$ cat src/rtl/axis_arb_pkg.sv
// Shared encodings for the AXI4-Stream packet arbiters.
// The FSM state doubles as the exported grant value.
package axis_arb_pkg;

    typedef enum logic [1:0] {
        IDLE   = 2'b00,
        GRANT0 = 2'b01,
        GRANT1 = 2'b10
    } arb_state_t;

    // s00 wins the first tie after reset because s01 counts as last served.
    localparam logic LAST_SERVED_RST = 1'b1;

endpackage

$ cat src/rtl/axis_rr_pick2.sv
// Two-requester round-robin pick: one-hot winner, or 00 when nobody requests.
// Purely combinational so it can be reused in wider arbiter trees.
module axis_rr_pick2 (
    input  logic [1:0] req,
    input  logic       last_served,
    output logic [1:0] pick
);

    // NOTE: every combinational output gets a default first, so no path leaves it unassigned and no latch is inferred.
    always_comb begin
        pick = 2'b00;
        case (req)
            2'b01:   pick = 2'b01;
            2'b10:   pick = 2'b10;
            2'b11:   pick = last_served ? 2'b01 : 2'b10;
            default: pick = 2'b00;
        endcase
    end

endmodule

$ cat src/rtl/axis_packet_arbiter.sv
// Two-input AXI4-Stream arbiter with packet-granular round-robin and per-source packet counters.
// Data passes through combinationally; only state, pointer and counters are registered.
module axis_packet_arbiter
    import axis_arb_pkg::*;
#(
    parameter int AXIS_TDATA_WIDTH = 32,
    parameter int CNT_WIDTH        = 16
) (
    input  logic                            axis_aclk,
    input  logic                            axis_aresetn,
    input  logic                            s00_axis_tvalid,
    input  logic [AXIS_TDATA_WIDTH-1:0]     s00_axis_tdata,
    input  logic [AXIS_TDATA_WIDTH/8-1:0]   s00_axis_tstrb,
    input  logic                            s00_axis_tlast,
    output logic                            s00_axis_tready,
    input  logic                            s01_axis_tvalid,
    input  logic [AXIS_TDATA_WIDTH-1:0]     s01_axis_tdata,
    input  logic [AXIS_TDATA_WIDTH/8-1:0]   s01_axis_tstrb,
    input  logic                            s01_axis_tlast,
    output logic                            s01_axis_tready,
    output logic                            m00_axis_tvalid,
    output logic [AXIS_TDATA_WIDTH-1:0]     m00_axis_tdata,
    output logic [AXIS_TDATA_WIDTH/8-1:0]   m00_axis_tstrb,
    output logic                            m00_axis_tlast,
    input  logic                            m00_axis_tready,
    output logic [1:0]                      grant,
    output logic [CNT_WIDTH-1:0]            s00_pkt_count,
    output logic [CNT_WIDTH-1:0]            s01_pkt_count
);

    arb_state_t state, state_nxt;
    logic       last_served, last_served_nxt;
    logic [1:0] pick;
    logic       done0, done1;

    axis_rr_pick2 u_pick (
        .req        ({s01_axis_tvalid, s00_axis_tvalid}),
        .last_served(last_served),
        .pick       (pick)
    );

    // A packet ends when the granted source's tlast beat is accepted downstream.
    assign done0 = (state == GRANT0) && s00_axis_tvalid && m00_axis_tready && s00_axis_tlast;
    assign done1 = (state == GRANT1) && s01_axis_tvalid && m00_axis_tready && s01_axis_tlast;

    always_comb begin
        state_nxt       = state;
        last_served_nxt = last_served;
        case (state)
            IDLE: begin
                if (pick == 2'b01)      state_nxt = GRANT0;
                else if (pick == 2'b10) state_nxt = GRANT1;
            end
            GRANT0: begin
                if (done0) begin
                    state_nxt       = IDLE;
                    last_served_nxt = 1'b0;
                end
            end
            GRANT1: begin
                if (done1) begin
                    state_nxt       = IDLE;
                    last_served_nxt = 1'b1;
                end
            end
            default: state_nxt = IDLE;
        endcase
    end

    // NOTE: registered state uses non-blocking assignments so every flop samples pre-edge values.
    always_ff @(posedge axis_aclk or negedge axis_aresetn) begin
        if (!axis_aresetn) begin
            state         <= IDLE;
            last_served   <= LAST_SERVED_RST;
            s00_pkt_count <= '0;
            s01_pkt_count <= '0;
        end else begin
            state       <= state_nxt;
            last_served <= last_served_nxt;
            if (done0) s00_pkt_count <= s00_pkt_count + CNT_WIDTH'(1);
            if (done1) s01_pkt_count <= s01_pkt_count + CNT_WIDTH'(1);
        end
    end

    assign grant = state;

    // Output mux and ready steering: the non-granted source is always held off.
    always_comb begin
        m00_axis_tvalid = 1'b0;
        m00_axis_tdata  = '0;
        m00_axis_tstrb  = '0;
        m00_axis_tlast  = 1'b0;
        s00_axis_tready = 1'b0;
        s01_axis_tready = 1'b0;
        case (state)
            GRANT0: begin
                m00_axis_tvalid = s00_axis_tvalid;
                m00_axis_tdata  = s00_axis_tdata;
                m00_axis_tstrb  = s00_axis_tstrb;
                m00_axis_tlast  = s00_axis_tlast;
                s00_axis_tready = m00_axis_tready;
            end
            GRANT1: begin
                m00_axis_tvalid = s01_axis_tvalid;
                m00_axis_tdata  = s01_axis_tdata;
                m00_axis_tstrb  = s01_axis_tstrb;
                m00_axis_tlast  = s01_axis_tlast;
                s01_axis_tready = m00_axis_tready;
            end
            default: ;
        endcase
    end

endmodule
$ cat config.mk
export PLATFORM = ihp-sg13g2
export DESIGN_NAME = axis_packet_arbiter
export DESIGN_NICKNAME = d
export VERILOG_FILES = /design/src/rtl/axis_arb_pkg.sv /design/src/rtl/axis_rr_pick2.sv /design/src/rtl/axis_packet_arbiter.sv
export SDC_FILE = /design/constraint.sdc
export NUM_CORES = 1
export LEC_CHECK = 0
export ABC_AREA = 1
export BUFFER_PORTS_ARGS = -buffer_cell sg13g2_buf_4
export CAP_MARGIN = 40
export CORE_MARGIN = 18
export CORE_UTILIZATION = 35
export CTS_CLUSTER_DIAMETER = 30
export DETAILED_ROUTE_END_ITERATION = 8
export PLACE_DENSITY = 0.75
export REMOVE_ABC_BUFFERS = 1
export SETUP_SLACK_MARGIN = 0.15
export SLEW_MARGIN = 10
export SYNTH_ARGS = -nofsm -noshare
export SYNTH_HDL_FRONTEND = slang
export SYNTH_SLANG_ARGS = --single-unit
$ cat constraint.sdc
create_clock -name axis_aclk -period 1.7 [get_ports axis_aclk]
set_input_delay 0.255 -clock axis_aclk [delete_from_list [all_inputs] [get_ports axis_aclk]]
set_output_delay 0.255 -clock axis_aclk [all_outputs]
set_load 0.02 [all_outputs]
# After elaboration in Yosys (flattened, before gate mapping)
# Index checks and enable logic that the tools add are counted.
[classes]
muxes = 16
n_reduce_logical = 10
addsub = 2
eq_ne = 10
[op_table]
columns = ["operator", "n"]
rows = [
  ["one-hot mux 32 bit (2 select lines)", 1],
  ["adder 16 x 1 -> 16 bit (second input constant)", 2],
  ["one-hot mux 2 bit (3 select lines)", 2],
  ["2-to-1 mux 2 bit", 5],
  ["equality test 2 bit (second input constant)", 4],
  ["one-hot mux 4 bit (2 select lines)", 1],
  ["equality test 2 x 1 -> 1 bit (second input constant)", 3],
  ["logical AND 1 bit", 6],
  ["one-hot mux 1 bit (2 select lines)", 3],
  ["AND reduction 3 bit", 2],
  ["2-to-1 mux 1 bit", 4],
  ["!= test 2 bit (second input constant)", 2],
  ["!= test 3 bit (second input constant)", 1],
  ["logical NOT 2 bit", 1],
  ["nonzero test 2 bit", 1],
]
[totals]
output_inout_bits = 74
wordCells = 42
in_bits = 79
regBits = 35

# Depth between registers and ports, before layout
# Gate-level depths: netlist (run 1).
[depth]
word_depth = 6
ltp_mapped = 12
depth_no_buf = 11

# Hierarchy
# Synthesis (run 1) repeated with hierarchy kept, for this count alone.
[hier_totals]
cells_unflattened = 278
area_unflattened_um2 = 3728.6
[modules_own_cells]
columns = ["mod", "area_each_um2", "seq_area_each_um2", "cells_per_inst", "instances"]
rows = [
  ["axis_packet_arbiter", 3683.2, 1714.6, 273, 1],
  ["axis_rr_pick2", 45.4, 0.0, 5, 1],
]

# Least setup slack after synthesis (run 1)
# No wires, ideal clock.
[synth_path]
path_kind = "register -> register"
start = "register state[1] (netlist: grant[1])"
end = "register s01_pkt_count[15]"
t_arrival_ns = 1.538
required_ns = 1.576
setup_ns = 0.124
n_path_buf = 1
synth_period_minus_slack_ns = 1.662
path_stages_with_launch = 12
path_slack_ns = 0.038
path_cell_list = "dfrbpq_1 -> inv_4 -> nor2_2 -> inv_1 -> nor2_1 -> nand3_1 -> buf_2 -> nor3_2 -> nand4_1 -> nor3_1 -> nand3_1 -> xnor2_1"
[synth_via]
elab_chain_cells = 4
[synth_rtl]
columns = ["element", "line_no", "text"]
rows = [
  ["from (decl)", "axis_packet_arbiter.sv:31", "arb_state_t state, state_nxt;"],
  ["from (signal assigned)", "axis_packet_arbiter.sv:78", "state <= state_nxt;"],
  ["equality test 2 bit", "axis_packet_arbiter.sv:44", "assign done1 = (state == GRANT1) && s01_axis_tvalid && m00_axis_tready && s01_axis_tlast;"],
  ["logical AND 1 bit (3 in series)", "axis_packet_arbiter.sv:44", ""],
  ["to (signal assigned)", "axis_packet_arbiter.sv:81", "if (done1) s01_pkt_count <= s01_pkt_count + CNT_WIDTH'(1);"],
  ["to (decl)", "axis_packet_arbiter.sv:28", "output logic [CNT_WIDTH-1:0] s01_pkt_count"],
]
# Every way passes these cells.
# A chain may end at the register's enable or synchronous reset.

# Final worst setup path (run 1)
[layout_path]
start = "register state[1] (netlist: grant[1])"
end = "output port m00_axis_tdata[26]"
[layout_via]
elab_chain_cells = 2
elab_cells_between_ends = 3
cone_classes = "eq/ne: 2; mux: 1"
[layout_rtl]
columns = ["element", "line_no", "text"]
rows = [
  ["equality test 2 bit / equality test 2 x 1 -> 1 bit (equally long branches)", "axis_packet_arbiter.sv:95", "case (state)"],
  ["one-hot mux 32 bit (2 select lines) (*)", "axis_packet_arbiter.sv:95", ""],
  ["to (decl)", "axis_packet_arbiter.sv:22", "output logic [AXIS_TDATA_WIDTH-1:0] m00_axis_tdata,"],
]
# Mark *: on every way between the ends. The rest lies on a longest branch, timed or not.

==> results of run 1 <==
[cell type report]
| class | instances | area, um^2 |
|---|---|---|
| fillers | 547 | 3750 |
| repair buffers | 186 | 2480 |
| clock buffers | 9 | 131 |
| flip-flops and latches | 35 | 1720 |
| inverters | 65 | 363 |
| clock inverters | 5 | 27.2 |
| multi-input cells | 164 | 1580 |
[power by group]
group / total, mW / switching, mW / internal (mW)
Combinational: 1.58 / 0.843 / 0.735
Clock: 0.393 / 0.191 / 0.202
Sequential: 1.32 / 0.0708 / 1.25
Total: 3.29 / 1.10 / 2.18
[worst paths after layout]
check | from | to | slack (ps) | cells past startpoint
hold / removal | axis_aresetn | s00_pkt_count[15] | 230 | 1
setup reg to reg | grant[1] | s01_pkt_count[13] | 250 | 10
min in group axis_aclk | s00_pkt_count[15] | s00_pkt_count[15] | 290 | 1
hold reg to reg | s00_pkt_count[15] | s00_pkt_count[15] | 290 | 1
max in group asynchronous | axis_aresetn | s00_pkt_count[3] | 1170 | 2
setup / recovery | grant[1] | m00_axis_tdata[26] | 240 | 8
[cell usage after synthesis, drive strengths merged]
cell type	instances	area [um^2]
nor3	7	85.3
inv	65	359
xor2	8	116
nand3	10	90.7
a21oi	8	72.6
nand2	46	334
a22oi	1	10.8
nor4	1	21.8
nand4	3	32.7
nor2b	5	45.4
and2	1	9.07
nand2b	1	9.07
buf	9	67.1
nor2	15	116
dfrbpq	35	1710
o21ai	43	390
xnor2	15	218
[sequential cells by signal (all words and copies together), names as in the netlist]
name / count
s00_pkt_count: 16
s01_pkt_count: 16
grant: 2
last_served: 1
[logic make-up after synthesis]
group / Yosys count / synth area share, %
and+or+nand+nor: 89 / 20.1
buffers and inverters: 74 / 11.5
AOI/OAI and AO/OA: 52 / 12.8
DFF: 35 / 46.4
xor gates and xnor gates: 23 / 9.04
[routing by layer]
layer | track usage, % | part of all wire [%]
Metal5 | 0 | 0
Metal4 | 0 | 2.0
Metal3 | 14.1 | 48
Metal2 | 19.9 | 50
[through the flow]
step,setup TNS (ps),setup WS [ps],utilization (%)
finish,0,236,62.7
CTS,0,161,61.4
detailed placement,0,121,59.6
global route,0,118,62.7
floorplan,-2660,-484,-
global placement,0,200,59.6
[repair_timing]
item | 4_1_cts | 5_1_grt
resized for setup | 5 | 14
endpoints found under the hold margin | 0 | 0
setup endpoints to repair | 17 | 24
setup buffers | 2 | 11
pin swaps | 2 | 11
==> impl_summary.log, run 1 <==
INFO  metric share_of_the_yosys_chip_area_belonging_to_registers = approximately 46%
INFO  metric postLayoutCellArea = around 6300 um^2
INFO  metric dr.first_iter.drc_count = 85
INFO  metric irDropWorstVdd = ~12 mV
INFO  metric critPathMaxFanout = 8
INFO  metric critPathMaxStageDelay = around 220 ps
INFO  metric placementRows = 26
INFO  metric synthDistinctLibCells = 21
INFO  metric finalHoldWorstSlack = between 200 and 250 ps
INFO  metric grt_pass1_vias = around 2300
INFO  metric cap_violations = 0
INFO  metric firstDrtPassIters = 6
INFO  metric place.port_buffers = between 150 and 200
INFO  metric cts_buffers = 9
INFO  metric floorplan.die_area = just under 20000 um^2
INFO  metric timing.clock.skew = 4.21 ps
INFO  metric syn-instance-count = around 270
INFO  metric achievable-frequency = 683 MHz
INFO  metric timing.critical_path.cells = inv_4, nor2_2, buf_4, buf_4, buf_4, nand2_1, o21ai_1, buf_4
INFO  metric grt_first_pass_wirelength = roughly 17000 um
INFO  metric die_height = ~140 um
INFO  metric largest_net_degree_at_the_start_of_global_routing = 9
INFO  metric number_of_buffers_inserted_by_hold_repair_at_cts = 0
INFO  metric mean_area_per_synthesized_cell = 13.5 um^2
INFO  metric dp_hpwl = 10300 um
INFO  metric routed_wire_length_per_instance = 25.5 um
INFO  metric total_number_of_clock_tree_sinks = 35
INFO  metric worstSetupEndpointType = output port
INFO  metric gpl.final_weighted_congestion = roughly 0.63
INFO  metric power_leakage = about 290 nW
INFO  metric num_vias = between 2000 and 2500
INFO  metric tap-cell-count = 0
INFO  metric path_common_cell = buf_4
INFO  metric finalHoldViolations = 0
INFO  metric crit_arrival = ~1200 ps
INFO  metric min_period_over_period = between 80% and 90%
INFO  metric route.antenna.remaining_nets = 0
INFO  metric core-area = about 10000 um^2
INFO  metric route.metal3.wl = 5720 um
INFO  metric drt_wl_total = roughly 12000 um
INFO  metric route.layer.metal2.wl = 5860 um
INFO  metric layout_common_cells = buf_4, inv_1, nand2_1
INFO  metric fin_cells = 464
INFO  metric clock_latency = about 220 ps
INFO  metric setup_viol = 0
INFO  metric floorplan.die.width = between 100 and 150 um
INFO  metric area_delta_synth_final = 70.7%
INFO  metric grtUsageTotal = between 8 and 9%
INFO  metric mostFrequentLayoutCell = buf_4
INFO  metric dpl.cell_count = ~440
INFO  metric timing.final.max_slew_violations = 0
INFO  metric min_period = between 1000 and 1500 ps
INFO  metric power.total = roughly 3.3 mW
INFO  metric overflow = 0
INFO  metric rsz0062_at_grt = yes
INFO  metric tritoncts = built
INFO  metric fanout_violations = 0
INFO  metric timing.max_slew.rel_slack = roughly nine tenths
INFO  metric place_area = between 5000 and 6000 um^2
INFO  metric holdCritPathClass = in -> async
INFO  metric worst_pin_slew = 230 ps
INFO  metric ff_latch_count_synth = 35
INFO  metric initial_utilization = between 30% and 40%
INFO  metric crit_required = approximately 1400 ps
INFO  metric antenna_violations_before_repair = 0
INFO  metric worst_path_max_delay_cell = dfrbpq_2
INFO  metric post_synth_instance_area = about 3700 um^2
INFO  metric worstSetupPathType = reg -> out
INFO  metric cp-start-kind = flop
INFO  metric cts.root.buffer_cell = buf_4
INFO  metric htree_num_levels = 3
INFO  metric outcome = completed
INFO  metric num-nets-final = between 500 and 600
INFO  metric p_per_area = ~520 nW/um^2
INFO  metric path_buf_inv = 5
INFO  metric cp_top_family = buffers and inverters
INFO  metric final_layout_size_suffix_gt1_share = 39.9%
INFO  metric clk_pin_slew_worst_paths = about 40 ps
INFO  metric wl_metal4 = between 200 and 250 um
INFO  metric num_io_pins = about 150
INFO  metric antenna_cells = 0
INFO  metric vias_per_cell = 4.95
INFO  metric yosys_warnings = 1
INFO  metric clockBufferDepth = 2
INFO  metric drc = 0
Note: power is estimated with default switching activity, not from simulation.
==> inputs of run 2 (changes only) <==
--- a/config.mk
+++ b/config.mk
@@ -10,6 +10,7 @@
 export CAP_MARGIN = 40
 export CORE_MARGIN = 18
 export CORE_UTILIZATION = 35
+export CTS_BUF_LIST = sg13g2_buf_8
 export CTS_CLUSTER_DIAMETER = 30
 export DETAILED_ROUTE_END_ITERATION = 8
 export PLACE_DENSITY = 0.75
==> run 2 against run 1 <==
Non-clock buffer count did not move. Sequential cell count did not move. Via count fell by 0.61%. Clock power rose by 59%. Global-route usage barely moved. Register-to-register slack improved by 20 ps. Clock-buffer cell count did not move. Total power rose by 6.6%.
==> impl_summary.log, run 2 (synthesis gave the netlist of run 1 again) <==
INFO  metric outcome = completed
INFO  metric antenna_violations_before_repair = 0
INFO  metric critPathMaxFanout = 8
INFO  metric min_period_over_period = 84.6%
INFO  metric final_layout_size_suffix_gt1_share = between 30 and 40%
INFO  metric num_io_pins = roughly 150
INFO  metric htree_num_levels = 3
INFO  metric drc = 0
INFO  metric place.port_buffers = about 150
INFO  metric r2r_setup_slack = 270 ps
INFO  metric timing.final.max_slew_violations = 0
INFO  metric seq_area = roughly 1700 um^2
INFO  metric achievable-frequency = 696 MHz
INFO  metric setup_viol = 0
INFO  metric cp-start-kind = flop
INFO  metric crit_arrival = ~1200 ps
INFO  metric floorplan.die.width = between 100 and 150 um
INFO  metric clock_latency = approximately 170 ps
INFO  metric final.setup.worst_slack = roughly 260 ps
INFO  metric die_height = between 100 and 150 um
INFO  metric routed_wire_length_per_instance = about 26 um
INFO  metric floorplan.die_area = 19200 um^2
INFO  metric cap_violations = 0
INFO  metric worstSetupPathType = reg -> out
INFO  metric power_leakage = around 290 nW
INFO  metric fin_cells = 464
INFO  metric dp_worst_setup_slack = approximately 120 ps
INFO  metric grt_pass1_vias = 2294
INFO  metric overflow = 0
INFO  metric critical_path.reg2reg.endpoint = s01_pkt_count[13]
INFO  metric cts.root.buffer_cell = buf_8
INFO  metric min_period = ~1400 ps
INFO  metric dpl.cell_count = ~440
INFO  metric gpl.final_weighted_congestion = around 0.63
INFO  metric reg2regPathDepth = 10
INFO  metric hold_start = s00_pkt_count[15]
INFO  metric worst_pin_slew = between 200 and 250 ps
INFO  metric firstDrtPassIters = 4
INFO  metric grtUsageTotal = around 8.3%
INFO  metric cts_buffers = 9
INFO  metric tap-cell-count = 0
INFO  metric fanout_violations = 0
INFO  metric setup-tns-final = 0 ps
INFO  metric antenna_cells = 0
INFO  metric finalHoldWorstSlack = around 280 ps
INFO  metric utilization = a little over three fifths
INFO  metric finalHoldViolations = 0
INFO  metric total_number_of_clock_tree_sinks = 35
INFO  metric grt_first_pass_wirelength = ~18000 um
INFO  metric initial_utilization = a little under two fifths
INFO  metric largest_net_degree_at_the_start_of_global_routing = 9
INFO  metric area_delta_synth_final = 72.3%
INFO  metric worstReg2RegStart = grant[1]
INFO  metric n_fill_cell = about 540
INFO  metric place_area = around 6000 um^2
INFO  metric drt_wl_total = between 10000 and 15000 um
INFO  metric clk_pin_slew_worst_paths = around 30 ps
INFO  metric num-nets-final = 540
INFO  metric holdCritPathClass = reg -> reg
INFO  metric vias_per_cell = between 4 and 5
INFO  metric rsz0062_at_grt = yes
INFO  metric clockBufferDepth = 2
INFO  metric power.total = 3.50 mW
INFO  metric dp_hpwl = 10300 um
INFO  metric p_per_area = 551 nW/um^2
INFO  metric num_vias = roughly 2300
INFO  metric postLayoutCellArea = approximately 6400 um^2
INFO  metric worstSetupEndpointType = output port
INFO  metric min_path_cells = 1
INFO  metric tritoncts = built
INFO  metric worstHoldEndpoint = s00_pkt_count[15]
INFO  metric multiInputGateArea = about 1600 um^2
INFO  metric core-area = ~10000 um^2
INFO  metric placementRows = 26
INFO  metric route.antenna.remaining_nets = 0
INFO  metric irDropWorstVdd = about 13 mV
INFO  metric dr.first_iter.drc_count = approximately 130
INFO  metric crit_required = 1440 ps
INFO  metric mostFrequentLayoutCell = buf_4
INFO  metric timing.max_slew.rel_slack = around 90%
INFO  metric layout_common_cells = buf_4, inv_1, nand2_1
INFO  metric timing.clock.skew = 4.20 ps
==> run 2: cell types whose count changed in the layout (fill, tap and decap cells not counted) <==
cell / change
buf_1: +2
buf_2: +1
buf_4: -12
buf_8: +9
==> run 2: worst max-delay path by stage <==
stage                         endpoint  depth (start not counted)              from
CTS                  s00_pkt_count[14]                          8  s00_pkt_count[1]
finish              m00_axis_tdata[15]                          8          grant[1]
global route         s00_pkt_count[14]                          8  s00_pkt_count[1]
detailed placement   s00_pkt_count[14]                          9    s00_axis_tlast
floorplan            s01_pkt_count[15]                         10          grant[1]
global placement     s00_pkt_count[14]                          9    s00_axis_tlast
==> run 2: layout make-up <==
| cell class | instances | area share, % |
|---|---|---|
| clock inverter | 5 | 0.428 |
| clock buffer | 9 | 3.34 |
| timing repair buffer | 186 | 38.7 |
| multi-input combinational | 164 | 24.8 |
| inverter | 65 | 5.70 |
| sequential | 35 | 27.0 |
==> run 2: per-layer routing <==
layer / share of wire [%] / routed length (um) / global-route usage (%) / up-vias
Metal2: 51 / 5980 / 20.1 / 1000
Metal4: 1.5 / 172 / 0 / 0
Metal5: 0 / 0 / 0 / -
Metal1: - / - / - / 1247
Metal3: 48 / 5680 / 14.0 / 38
==> run 2: critical path, stage by stage (launching register included) <==
cell and delay [ps]:
dfrbpq_2 210, inv_4 30, nor2_2 100, buf_2 140, buf_2 140, buf_2 140, nand2_1 60, o21ai_1 60
buf_4 140
==> run 2: power by group <==
part	switching (mW)	internal, mW
clock network	0.228	0.397
registers	0.0726	1.25
logic	0.840	0.716
==> run 2: repair_timing <==
item                       CTS  global route
hold buffers                 0             0
setup endpoints to repair   15            24
gates resized for setup      3            11
setup buffers                2            11
pin swaps                    2            10
==> inputs of run 3 (changes only) <==
--- a/config.mk
+++ b/config.mk
@@ -13,7 +13,7 @@
 export CTS_BUF_LIST = sg13g2_buf_8
 export CTS_CLUSTER_DIAMETER = 30
 export DETAILED_ROUTE_END_ITERATION = 8
-export PLACE_DENSITY = 0.75
+export PLACE_DENSITY = 0.78
 export REMOVE_ABC_BUFFERS = 1
 export SETUP_SLACK_MARGIN = 0.15
 export SLEW_MARGIN = 10
==> constraint.sdc (replaced) <==
create_clock -name axis_aclk -period 1.3 [get_ports axis_aclk]
set_input_delay 0.195 -clock axis_aclk [delete_from_list [all_inputs] [get_ports axis_aclk]]
set_output_delay 0.195 -clock axis_aclk [all_outputs]
set_load 0.02 [all_outputs]
==> run 3 against run 2 <==
The flow now finishes with violations (negative setup slack). Hold slack lost 5.7 ps. Utilization grew 11 points. Total power grew 57%. Final cell count grew 14%. Cell area grew 17%. Largest cell class unchanged. Largest power group unchanged.
==> impl_summary.log, run 3 (synthesis gave the netlist of run 1 again) <==
INFO  metric outcome = complete, but fails checks
INFO  metric violations = negative setup slack
INFO  metric postLayoutCellArea = ~7400 um^2
INFO  metric final_layout_size_suffix_gt1_share = 43.7%
INFO  metric antenna_violations_before_repair = 0
INFO  metric antenna_cells = 0
INFO  metric htree_num_levels = 3
INFO  metric cts_buffers = 9
INFO  metric worstSetupEndpointType = flop
INFO  metric crit_arrival = roughly 1400 ps
INFO  metric grt_pass1_vias = between 2000 and 3000
INFO  metric multiInputGateArea = 1630 um^2
INFO  metric setup-tns-final = -1350 ps
INFO  metric floorplan.die_area = 19200 um^2
INFO  metric firstDrtPassIters = 4
INFO  metric path_common_cell = buf_1
INFO  metric initial_utilization = 36.7%
INFO  metric wl_metal4 = roughly 440 um
INFO  metric min_period = between 1000 and 1500 ps
INFO  metric drt_wl_total = ~14000 um
INFO  metric overflow = 0
INFO  metric route.antenna.remaining_nets = 0
INFO  metric cap_violations = 0
INFO  metric fanout_violations = 0
INFO  metric grt_first_pass_wirelength = 19800 um
INFO  metric clockBufferDepth = 2
INFO  metric placementRows = 26
INFO  metric num-nets-final = 605
INFO  metric timing.critical_path.cells = buf_1, buf_2, nor2_2, buf_1, buf_1, buf_1, buf_1, buf_1, buf_1, buf_1, buf_2, a22oi_1, nand4_1, o21ai_1
INFO  metric grtUsageTotal = about a tenth
INFO  metric route.metal3.wl = between 6000 and 7000 um
INFO  metric timing.final.max_slew_violations = 0
INFO  metric tritoncts = built
INFO  metric num_io_pins = about 150
INFO  metric area_delta_synth_final = 101%
INFO  metric r2r_setup_slack = -80 ps
INFO  metric cts.root.buffer_cell = buf_8
INFO  metric clk_pin_slew_worst_paths = 30 ps
INFO  metric setup_viol = between 40 and 50
INFO  metric tap-cell-count = 0
INFO  metric floorplan.die.width = approximately 140 um
INFO  metric die_height = 139 um
INFO  metric place_area = 6200 um^2
INFO  metric dr.first_iter.drc_count = roughly 130
INFO  metric seq_area = about 1700 um^2
INFO  metric worst_pin_slew = roughly 210 ps
INFO  metric cp-start-kind = flop
INFO  metric dp_worst_setup_slack = -88.3 ps
INFO  metric final.setup.worst_slack = -77.1 ps
INFO  metric critPathMaxFanout = 3
INFO  metric rsz0062_at_grt = yes
INFO  metric finalHoldViolations = 0
INFO  metric num_vias = 2639
INFO  metric timing.max_slew.rel_slack = between 90% and 100%
INFO  metric place.port_buffers = approximately 150
INFO  metric mostFrequentLayoutCell = buf_4
INFO  metric holdCritPathClass = reg -> reg
INFO  metric route.layer.metal2.wl = just under 7000 um
INFO  metric achievable-frequency = roughly 730 MHz
INFO  metric largest_net_degree_at_the_start_of_global_routing = 9
INFO  metric power_leakage = between 200 and 250 nW
INFO  metric finalHoldWorstSlack = ~280 ps
INFO  metric layout_common_cells = buf_4, buf_1, inv_1
INFO  metric gpl.final_weighted_congestion = 0.637
INFO  metric routed_wire_length_per_instance = between 20 and 30 um
INFO  metric vias_per_cell = 4.99
INFO  metric power.total = ~5.5 mW
INFO  metric min_period_over_period = 106%
INFO  metric worst_path_max_delay_cell = dfrbpq_2
INFO  metric core-area = roughly 10000 um^2
INFO  metric crit_required = 1330 ps
INFO  metric irDropWorstVdd = approximately 6.7 mV
INFO  metric worstSetupPathType = reg -> reg
INFO  metric clock_latency = ~170 ps
INFO  metric dp_hpwl = roughly 11000 um
INFO  metric drc = 0
INFO  metric total_number_of_clock_tree_sinks = 35
INFO  metric n_fill_cell = 423
INFO  metric timing.clock.skew = about 2 ps
INFO  metric critPathMaxStageDelay = 210 ps
INFO  metric p_per_area = about 740 nW/um^2
[run 3: cell count changes in the layout (fill, tap and decap cells not counted), sizes merged]
cell and delta:
buf +65
[run 3: worst max-delay path: cells and delay by family, from the launching register on]
family,cells,cell delay (ps)
flops,1,210
simple gates,2,170
compound gates,2,170
buf+inv,10,680
[run 3: what timing repair did]
item	CTS	global route
gates resized for setup	63	31
setup buffers	36	15
cloned	0	0
pin swaps	20	21
endpoints found under the setup margin	54	64
hold buffers	0	0
[run 3: stage by stage]
step / util [%] / std cells
after global routing: 74.0 / 529
after global placement: 61.7 / 464
final: 74.0 / 529
after detailed placement: 61.7 / 464
after CTS: 71.6 / 514
after floorplan: - / 264
[run 3: cell type report]
class	count	area share, %
Timing Repair Buffer	251	46.5
Sequential cell	35	23.2
Multi-Input combinational cell	164	22.0
Inverter	65	5.17
Clock buffer	9	2.85
Clock inverter	5	0.366
[run 3: routing by layer]
layer / vias up / track usage, % / share of wire [%]
Metal5: - / 0 / 0
Metal3: 58 / 15.7 / 47
Metal2: 1199 / 22.7 / 50
Metal1: 1382 / - / -
Metal4: 0 / 0.219 / 3.3
[run 3: worst paths after layout]
check | start | cells past startpoint | to
hold / removal | s01_pkt_count[15] | 1 | s01_pkt_count[15]
setup reg to reg | grant[1] | 14 | grant[1]
max in group asynchronous | axis_aresetn | 2 | s00_pkt_count[1]
hold reg to reg | s01_pkt_count[15] | 1 | s01_pkt_count[15]
min in group asynchronous | axis_aresetn | 2 | s00_pkt_count[9]
setup / recovery | grant[1] | 14 | grant[1]
[run 3: where the power goes]
part | internal (mW) | switching [mW]
sequential | 1.64 | 0.0569
combinational | 1.61 | 1.38
clock | 0.519 | 0.292
total | 3.77 | 1.73
